`src/rtl/lpddr2_pkg.sv`:
```
// Shared types and constants for the LPDDR2 Avalon bridge.
package lpddr2_pkg;

  localparam int DDR_ADDR_W = 27;
  localparam int DDR_DATA_W = 32;

  // Cache data after a read timeout, so a stuck read is easy to spot downstream.
  localparam logic [DDR_DATA_W-1:0] TIMEOUT_POISON = 32'hDEADBEEF;

  typedef enum logic [2:0] {
    INIT,
    IDLE,
    WR,
    RD,
    RD_WAIT
  } state_t;

endpackage

```
`src/rtl/lpddr2_bridge.sv`:
```
// Core-side request to Avalon-MM master bridge with a one-entry read cache
// and a read-response timeout.
module lpddr2_bridge
  import lpddr2_pkg::*;
#(
  parameter int TIMEOUT_CYCLES = 1023
) (
  input  logic                  clk,
  input  logic                  rst,
  input  logic [DDR_ADDR_W-1:0] address,
  input  logic [DDR_DATA_W-1:0] write_data,
  input  logic                  read_req,
  input  logic                  write_req,
  output logic [DDR_DATA_W-1:0] read_data,
  output logic                  busy,
  output logic                  err_timeout,
  input  logic                  avl_ready,
  output logic [DDR_ADDR_W-1:0] avl_addr,
  output logic [DDR_DATA_W-1:0] avl_wdata,
  output logic [3:0]            avl_be,
  output logic                  avl_read,
  output logic                  avl_write,
  input  logic                  avl_waitrequest,
  input  logic [DDR_DATA_W-1:0] avl_rdata,
  input  logic                  avl_rdata_valid
);

  localparam int CNT_W = $clog2(TIMEOUT_CYCLES + 1);
  localparam logic [CNT_W-1:0] CNT_LAST = CNT_W'(TIMEOUT_CYCLES - 1);

  state_t                state_reg, state_next;
  logic                  cache_valid_reg;
  logic [DDR_ADDR_W-1:0] cache_tag_reg;
  logic [DDR_DATA_W-1:0] cache_data_reg;
  logic [CNT_W-1:0]      tmo_cnt_reg;
  logic                  err_timeout_reg;
  logic                  avl_read_reg, avl_write_reg;
  logic [DDR_ADDR_W-1:0] avl_addr_reg;
  logic [DDR_DATA_W-1:0] avl_wdata_reg;

  logic hit, tmo_expire, tag_match;

  assign tag_match  = cache_valid_reg & (cache_tag_reg == address);
  assign hit        = (state_reg == IDLE) & read_req & tag_match;
  assign tmo_expire = (state_reg == RD_WAIT) & ~avl_rdata_valid & (tmo_cnt_reg == CNT_LAST);

  always_ff @(posedge clk) begin
    if (rst) state_reg <= INIT;
    else     state_reg <= state_next;
  end

  always_comb begin
    state_next = state_reg;
    unique case (state_reg)
      INIT:    if (avl_ready) state_next = IDLE;
      IDLE: begin
        // Writes win over a simultaneous read; the read is served afterwards.
        if (write_req)              state_next = WR;
        else if (read_req && !hit)  state_next = RD;
      end
      WR:      if (!avl_waitrequest) state_next = IDLE;
      RD:      if (!avl_waitrequest) state_next = RD_WAIT;
      RD_WAIT: if (avl_rdata_valid || tmo_expire) state_next = IDLE;
      default: state_next = INIT;
    endcase
  end

  always_comb begin
    busy = 1'b1;
    if (state_reg == IDLE) busy = write_req | (read_req & ~hit);
  end

  always_ff @(posedge clk) begin
    if (rst) begin
      cache_valid_reg <= 1'b0;
      cache_tag_reg   <= '0;
      cache_data_reg  <= '0;
      tmo_cnt_reg     <= '0;
      err_timeout_reg <= 1'b0;
      avl_read_reg    <= 1'b0;
      avl_write_reg   <= 1'b0;
      avl_addr_reg    <= '0;
      avl_wdata_reg   <= '0;
    end else begin
      // Strobes follow the next state, so they can never overlap.
      avl_read_reg  <= (state_next == RD);
      avl_write_reg <= (state_next == WR);

      if (state_reg == IDLE && write_req) begin
        avl_addr_reg  <= address;
        avl_wdata_reg <= write_data;
        if (tag_match) cache_data_reg <= write_data;
      end else if (state_reg == IDLE && read_req && !hit) begin
        avl_addr_reg <= address;
      end

      if (state_reg == RD_WAIT) begin
        if (avl_rdata_valid) begin
          cache_valid_reg <= 1'b1;
          cache_tag_reg   <= avl_addr_reg;
          cache_data_reg  <= avl_rdata;
          tmo_cnt_reg     <= '0;
        end else if (tmo_expire) begin
          cache_valid_reg <= 1'b0;
          cache_data_reg  <= TIMEOUT_POISON;
          err_timeout_reg <= 1'b1;
          tmo_cnt_reg     <= '0;
        end else begin
          tmo_cnt_reg <= tmo_cnt_reg + 1'b1;
        end
      end else begin
        tmo_cnt_reg <= '0;
      end
    end
  end

  assign read_data   = cache_data_reg;
  assign err_timeout = err_timeout_reg;
  assign avl_addr    = avl_addr_reg;
  assign avl_wdata   = avl_wdata_reg;
  assign avl_be      = 4'hF;
  assign avl_read    = avl_read_reg;
  assign avl_write   = avl_write_reg;

endmodule

```
`config.mk`:
```
export PLATFORM = ihp-sg13g2
export DESIGN_NAME = lpddr2_bridge
export DESIGN_NICKNAME = d
export VERILOG_FILES = /design/src/rtl/lpddr2_pkg.sv /design/src/rtl/lpddr2_bridge.sv
export SDC_FILE = /design/constraint.sdc
export NUM_CORES = 1
export LEC_CHECK = 0
export ABC_CLOCK_PERIOD_IN_PS = 4140
export BUFFER_PORTS_ARGS = -buffer_cell sg13g2_buf_2
export CAP_MARGIN = 10
export CORE_UTILIZATION = 51
export DETAILED_ROUTE_END_ITERATION = 7
export PLACE_DENSITY = 0.84
export SLEW_MARGIN = 20
export SYNTH_ARGS = -nofsm -noshare
export SYNTH_HDL_FRONTEND = slang
export SYNTH_SLANG_ARGS = --single-unit
```
`constraint.sdc`:
```
create_clock -name clk -period 4.14 [get_ports clk]
set_clock_uncertainty 0.1 [all_clocks]
set_input_delay 0.414 -clock clk [delete_from_list [all_inputs] [get_ports clk]]
set_output_delay 0.414 -clock clk [all_outputs]
set_load 0.01 [all_outputs]
```
==> results of run 1 <==
logic make-up after synthesis:
kind of cell / after synthesis
simple gates: 332
flops: 135
compound gates: 120
buf+inv: 58
xor+xnor: 37
mux: 26
other cells: 1
worst max-delay path: stages (launching register included):
cell and delay (ns):
dfrbpq_1 0.20, xnor2_1 0.11, nand4_1 0.21, nor4_2 0.20, and4_1 0.33, buf_1 0.23, buf_1 0.21, buf_1 0.18
nand3b_1 0.10, nand3_1 0.09
layout make-up:
type / instances / area [um2] / area share, %
Tie cell: 139 / 1010 / 6.21
Multi-Input combinational cell: 515 / 4860 / 29.9
Clock buffer: 49 / 1500 / 9.26
Inverter: 5 / 27.2 / 0.168
Sequential cell: 135 / 6610 / 40.7
Timing Repair Buffer: 253 / 2180 / 13.5
Clock inverter: 7 / 38.1 / 0.235
power breakdown:
part           switching [uW]  internal (uW)
registers                13.5           1810
clock network             473           1150
logic                     103           76.5
final timing paths:
kind / start / end / slack [ns] / cells past startpoint
setup / recovery: cache_tag_reg[9] / read_data[4] / 2.04 / 9
hold / removal: write_data[16] / avl_wdata[16] / 0.13 / 3
setup reg to reg: cache_tag_reg[9] / read_data[4] / 2.04 / 9
hold reg to reg: err_timeout / err_timeout / 0.20 / 2
stage by stage:
stage | worst slack (ns) | hold slack (ns) | instance area, um2
2_1_floorplan | 2.54 | 0.185 | 13100
6_report | 2.04 | 0.128 | 16200
3_3_place_gp | 1.86 | 0.186 | 14700
4_1_cts | 2.02 | 0.105 | 16200
5_1_grt | 1.84 | 0.110 | 16200
3_5_place_dp | 1.75 | 0.190 | 14700
cells in the final DEF, fill, tap and decap left out:
master,n
o21ai_1,29
nor2b_1,49
nor4_1,2
tiehi,139
nand4_1,5
a21oi_1,90
a21o_1,1
nor3_2,1
buf_8,33
nand2_1,161
inv_1,12
nor2_1,40
and2_1,5
xnor2_1,19
xor2_1,18
and4_1,2
nand3_1,22
buf_1,61
buf_2,192
buf_16,16
mux2_1,26
nor4_2,3
and3_1,1
nand2b_1,27
dfrbpq_1,135
nor3_1,3
or4_1,1
nand3b_1,10
per-layer routing:
layer | wire length, um | part of all wire (%) | global-route usage (%) | vias to the layer above
Metal3 | 12000 | 43 | 15.6 | 122
Metal5 | 0 | 0 | 0 | -
Metal4 | 774 | 2.8 | 0.262 | 0
Metal1 | - | - | - | 3084
Metal2 | 14900 | 54 | 26.6 | 2577
==> reports/results.txt, run 1 <==
Status: finished with violations
Failing checks: fanout limit
Top Ports: 197
IR drop worst, VDD: 3.10 mV
Final WL: 27.6 mm
Mapped Area: 12100 um2
Simple-Gate Fraction of Synth Area: 22.9%
PD cells: 223 nW/um2
CTS resizes: 0
Final core occ: 69.9%
GRT Overall Usage: 10.3%
Initial Util: 52.0%
Complex-gate fraction of the synthesized area: 9.04%
RSZ-0062 raised after global routing: no
Endpoints failing setup: 0
Critical Path End Type: flop
Avg Cell Area, Syn: 17.0 um2
Largest net degree at the start of global routing: 17
Fmax: 477 MHz
Min-delay worst type: in -> reg
Remaining global-route overflow: 0
Max-fanout violation count: 1
Req. time, crit path: 4.27 ns
XOR/XNOR Fraction of Synth Area: 4.45%
Clk slew on worst S/H paths: 0.03 ns
Core footprint: 23200 um2
Yosys top cell area share: 54.7%
Ant. Diodes: 0
Chip width: 189 um
Share of layout cells above drive strength 1: 22.2%
Root Driver: buf_8
Worst Setup Start Kind: flop
Cells after DPL: 1047
YS warnings: 1
Postcts setup bufs: 0
Detailed Place HPWL: 22.2 mm
GPL Wtd Cong: 0.559
Drt first-iter violations: 326
First-pass GRT wire length: 41.5 mm
Mux contribution to synthesized area: 3.90%
CTS tree: built
#FFs+latches synth: 135
Unique masters post-synth: 29
Nets: 1196
Tap Count: 0
Die area: 35700 um2
Final cell count without fillers: 1103
Total Power: 3620 uW
Hold_buf cts: 0
Final Max Tran Viols: 0
Largest family of logic cells by synthesized area: simple AND/OR/NAND/NOR gates
Vias in the first global route: 5848
Setup TNS: 0 ns
Total CTS buffers: 49
Crit path time final: 2.10 ns
Crit Path Class: reg -> reg
Most frequent cell after synthesis: nand2_1
Pre-antenna DRT Iters: 5
# DRC: 0
Critical path data arrival time: 2.23 ns
Register area share after synthesis: 54.7%
Post-synth top area cell: dfrbpq_1
Initial antenna violation count: 0
Filler cells: 1111
Total of max-cap violations: 0
Hold Vio Cnt, Final: 0
Die Y: 189 um
Pleak: 0.539 uW
Vias: 5783
Most used DFF post-synth: dfrbpq_1
Final Cycle Share: 50.6%
Syn Inst Count: 709
Worst-skew pair later-pin latency: 0.37 ns
Routed WL per cell: 25.1 um
Slew @ Worst Pin: 0.388 ns
Buffers added on ports: 192
Synth-to-layout area growth: 34.4%
Synth area leaders: dfrbpq_1 (55%), nand2_1 (9.7%), a21oi_1 (6.8%)
Number of H-tree levels: 5
Relative slew slack: 84.5%
Synth cell count leaders: nand2_1 (161), dfrbpq_1 (135), a21oi_1 (90), nor2b_1 (49), nor2_1 (40)
Critical path peak fanout: 8
Vias/cell: 5.24
Clk buf depth: 3
CTS Sinks: 135
Row count: 40
Antenna Nets Post-Route: 0
Note: power is estimated with default switching activity, not from simulation.
==> run 2, diff against run 1 <==
--- a/config.mk
+++ b/config.mk
@@ -5,10 +5,11 @@
 export SDC_FILE = /design/constraint.sdc
 export NUM_CORES = 1
 export LEC_CHECK = 0
-export ABC_CLOCK_PERIOD_IN_PS = 4140
+export ABC_AREA = 1
+export ABC_CLOCK_PERIOD_IN_PS = 1800
 export BUFFER_PORTS_ARGS = -buffer_cell sg13g2_buf_2
 export CAP_MARGIN = 10
-export CORE_UTILIZATION = 51
+export CORE_UTILIZATION = 49
 export DETAILED_ROUTE_END_ITERATION = 7
 export PLACE_DENSITY = 0.84
 export SLEW_MARGIN = 20
==> constraint.sdc (replaced) <==
create_clock -name clk -period 1.8 [get_ports clk]
set_clock_uncertainty 0.1 [all_clocks]
set_input_delay 0.18 -clock clk [delete_from_list [all_inputs] [get_ports clk]]
set_output_delay 0.18 -clock clk [all_outputs]
set_load 0.01 [all_outputs]
==> run 2 against run 1 <==
Effect of this change:
- the run still ends with fanout limit unresolved
- via count is 30% higher
- design area grew 12%
- synthesized area increased by 2.1%
- non-clock buffer count is 105 higher
- worst setup slack worse by 2.0 ns
- combinational power rose to 3.9 times the previous value
- routed wire length grew 35%
- critical path type is now in -> out
- largest power group unchanged
==> reports/results.txt, run 2 <==
Vias/cell: 5.72 (was 5.24)
Combinational power share: 8.0% (was 4.9%)
Placed Area: 15100 um2 (was 14700 um2)
CTS Sinks: 135 (unchanged)
Core footprint: 24500 um2 (was 23200 um2)
CTS tree: built (unchanged)
YS warnings: 1 (unchanged)
PD cells: 486 nW/um2 (was 223 nW/um2)
Final Max Tran Viols: 0 (unchanged)
Share of layout cells above drive strength 1: 25.2% (was 22.2%)
Vias: 7505 (was 5783)
Psw: 1640 uW (was 590 uW)
Clock network fraction of design power: 43.6% (was 44.8%)
Internal power: 7190 uW (was 3030 uW)
Synth cell count leaders: dfrbpq_1 (135), a21oi_1 (118), nand2_1 (109), inv_1 (99), o21ai_1 (80) (was nand2_1 (161), dfrbpq_1 (135), a21oi_1 (90), nor2b_1 (49), nor2_1 (40))
Detailed Place HPWL: 23.2 mm (was 22.2 mm)
Number of H-tree levels: 5 (unchanged)
CP max stage delay: 0.36 ns (was 0.33 ns)
First-pass GRT wire length: 54.4 mm (was 41.5 mm)
Final WL: 37.2 mm (was 27.6 mm)
Req. time, crit path: 1.52 ns (was 4.27 ns)
Row count: 41 (was 40)
Pre-CTS WS: 0.0697 ns (was 1.75 ns)
GRT Overall Usage: 13.2% (was 10.3%)
Hold Vio Cnt, Final: 0 (unchanged)
Fmax: 558 MHz
IR drop worst, VDD: 5.04 mV (was 3.10 mV)
Root Driver: buf_8 (unchanged)
Seq pwr share: 48.5% (was 50.3%)
Commonest cells after routing, fill and taps aside: buf_2 (202), tiehi (139), dfrbpq_1 (134), a21oi_1 (116), nand2_1 (107) (was buf_2 (192), nand2_1 (161), tiehi (139), dfrbpq_1 (135), a21oi_1 (90))
Critical Path End Type: primary output (was flop)
Remaining global-route overflow: 0 (unchanged)
# DRC: 0 (unchanged)
Most frequent cell after synthesis: dfrbpq_1 (was nand2_1)
WP buf/inv: 3 (unchanged)
Pleak: 0.565 uW (was 0.539 uW)
Sw Ratio: 18.6% (was 16.3%)
Crit path time final: 1.79 ns
Largest net degree at the start of global routing: 17 (unchanged)
Relative slew slack: 91.2% (was 84.5%)
Final worst slack: 0.00753 ns (was 2.04 ns)
Register area share after synthesis: 53.6% (was 54.7%)
Initial antenna violation count: 0 (unchanged)
Pre-antenna DRT Iters: 5 (unchanged)
Clk slew on worst S/H paths: 0.02 ns (was 0.03 ns)
Final Cycle Share: 99.6%
Synth area leaders: dfrbpq_1 (54%), a21oi_1 (8.7%), nand2_1 (6.4%) (was dfrbpq_1 (55%), nand2_1 (9.7%), a21oi_1 (6.8%))
Worst-skew pair later-pin latency: 0.37 ns (about the same)
Total of max-cap violations: 0 (unchanged)
Vias in the first global route: 7195 (was 5848)
Unique masters post-synth: 29 (unchanged)
RSZ-0062 raised after global routing: yes (was no)
Max-fanout violation count: 1 (unchanged)
Mapped Area: 12300 um2 (was 12100 um2)
Syn Inst Count: 811 (was 709)
Routed WL per cell: 28.4 um (was 25.1 um)
Worst path top cell family by delay: simple AND/OR/NAND/NOR gates (unchanged)
Antenna Nets Post-Route: 0 (unchanged)
Tap Count: 0 (unchanged)
Crit Path Class: in -> out (was reg -> reg)
Total Power: 8830 uW (was 3620 uW)
Buffers added on ports: 192 (unchanged)
#FFs+latches synth: 135 (unchanged)
Top Ports: 197 (unchanged)
Clk buf depth: 3 (unchanged)
Nets: 1404 (was 1196)
Crit-path cells: dlygate4sd3_1 -> buf_2 -> xnor2_1 -> nand4_1 -> nor2_2 -> nand2_2 -> nand2_2 -> nand3_1 -> buf_2 (was xnor2_1 -> nand4_1 -> nor4_2 -> and4_1 -> buf_1 -> buf_1 -> buf_1 -> nand3b_1 -> nand3_1)
Post-synth top area cell: dfrbpq_1 (unchanged)
Initial Util: 50.4% (was 52.0%)
Most common cell after layout, fill and taps aside: buf_2 (unchanged)
Drt first-iter violations: 786 (was 326)
Critical path data arrival time: 1.51 ns (was 2.23 ns)
Slew @ Worst Pin: 0.222 ns (was 0.388 ns)
Total CTS buffers: 49 (unchanged)
Critical path peak fanout: 3 (was 8)
Chip width: 194 um (was 189 um)
Ant. Diodes: 0 (unchanged)
GPL Wtd Cong: 0.515 (was 0.559)
Post-route cell area: 18200 um2 (was 16200 um2)
Endpoints failing setup: 0 (unchanged)
Critical path's slowest cell: dlygate4sd3_1 (was and4_1)
Most used DFF post-synth: dfrbpq_1 (unchanged)
Min-delay worst type: in -> reg (unchanged)
Die area: 37500 um2 (was 35700 um2)
Worst Setup Start Kind: input port (was flop)
Yosys top cell area share: 53.6% (was 54.7%)
Status: finished with violations (unchanged)
Failing checks: fanout limit (unchanged)
Die Y: 194 um (was 189 um)
Setup TNS: 0 ns (unchanged)
Synth-to-layout area growth: 47.5% (was 34.4%)
Avg Cell Area, Syn: 15.2 um2 (was 17.0 um2)
-- run 2: changes by cell type after synthesis, moves of 19 or more --
cell | previous run | this run
inv_2 | 0 | 19
o21ai_1 | 29 | 80
nor2b_1 | 49 | 4
nor2_2 | 0 | 34
nand2_1 | 161 | 109
nand2b_1 | 27 | 1
mux2_1 | 26 | 0
nor2_1 | 40 | 72
inv_1 | 5 | 99
a21oi_1 | 90 | 118
-- run 2: worst register-to-register path, delay by kind of cell (launching register included) --
kind | cells | stage delay (ns)
and+or+nand+nor | 2 | 0.25
buffers and inverters | 4 | 0.63
DFF | 1 | 0.22
AOI/OAI and AO/OA | 2 | 0.30
-- run 2: repair_timing --
action | 4_1_cts | 5_1_grt
pin swaps | 0 | 5
gates cloned | 0 | 0
resized for setup | 1 | 9
setup buffers | 0 | 4
hold endpoints to repair | 90 | 0
setup endpoints to repair | 1 | 12
hold buffers | 90 | 0
-- run 2: kinds of logic (layout without fill, tap and decap cells) --
| logic type | after synthesis | count (layout) | share of synthesized area [%] |
|---|---|---|---|
| AO/OA/AOI/OAI | 198 | 198 | 14.6 |
| flip-flops | 135 | 135 | 53.6 |
| AND/OR/NAND/NOR | 290 | 290 | 19.6 |
| XOR/XNOR | 16 | 16 | 1.88 |
| other | 1 | 139 | 0.0589 |
| buffers and inverters | 171 | 533 | 10.2 |
-- run 2: layout make-up --
| type | count | area (um2) |
|---|---|---|
| timing repair buffer | 358 | 3860 |
| tie | 139 | 1010 |
| sequential | 135 | 6620 |
| multi-input combinational | 504 | 4470 |
| clock inverter | 7 | 38.1 |
| clock buffer | 49 | 1500 |
| inverter | 119 | 695 |
| fill | 956 | 6280 |
-- run 2: path summary, 6_finish.rpt --
kind / end / slack, ns / from / depth (start not counted)
worst max-delay path: busy / 0.008 / address[19] / 9
worst min-delay path: avl_addr[21] / 0.03 / address[21] / 5
worst max register to register: avl_wdata[11] / 0.14 / state_reg[2] / 8
worst min register to register: avl_wdata[24] / 0.19 / avl_wdata[24] / 2
-- run 2: stage by stage --
stage                     cells  hold slack [ns]  util (%)
after CTS                  1307          0.00248      74.0
after global routing       1311           0.0130      74.3
after detailed placement   1161            0.182      61.6
after global placement     1161            0.176      61.6
after floorplan             949            0.170         -
final                      1311           0.0272      74.3
-- run 2: per-layer routing --
layer	vias to the layer above	global-route usage [%]	wire (um)
Metal1	3537	-	-
Metal4	16	1.64	4150
Metal3	517	17.6	14200
Metal2	3435	35.5	18700
Metal5	-	0	67
-- run 2: power groups by stage --
stage / Combinational [uW] / Sequential (uW) / Clock, uW
after floorplan: 280 / 4320 / 0
after global placement: 521 / 4310 / 0
after detailed placement: 531 / 4310 / 0
after CTS: 663 / 4280 / 3790
after global routing: 764 / 4290 / 3990
final: 702 / 4280 / 3850
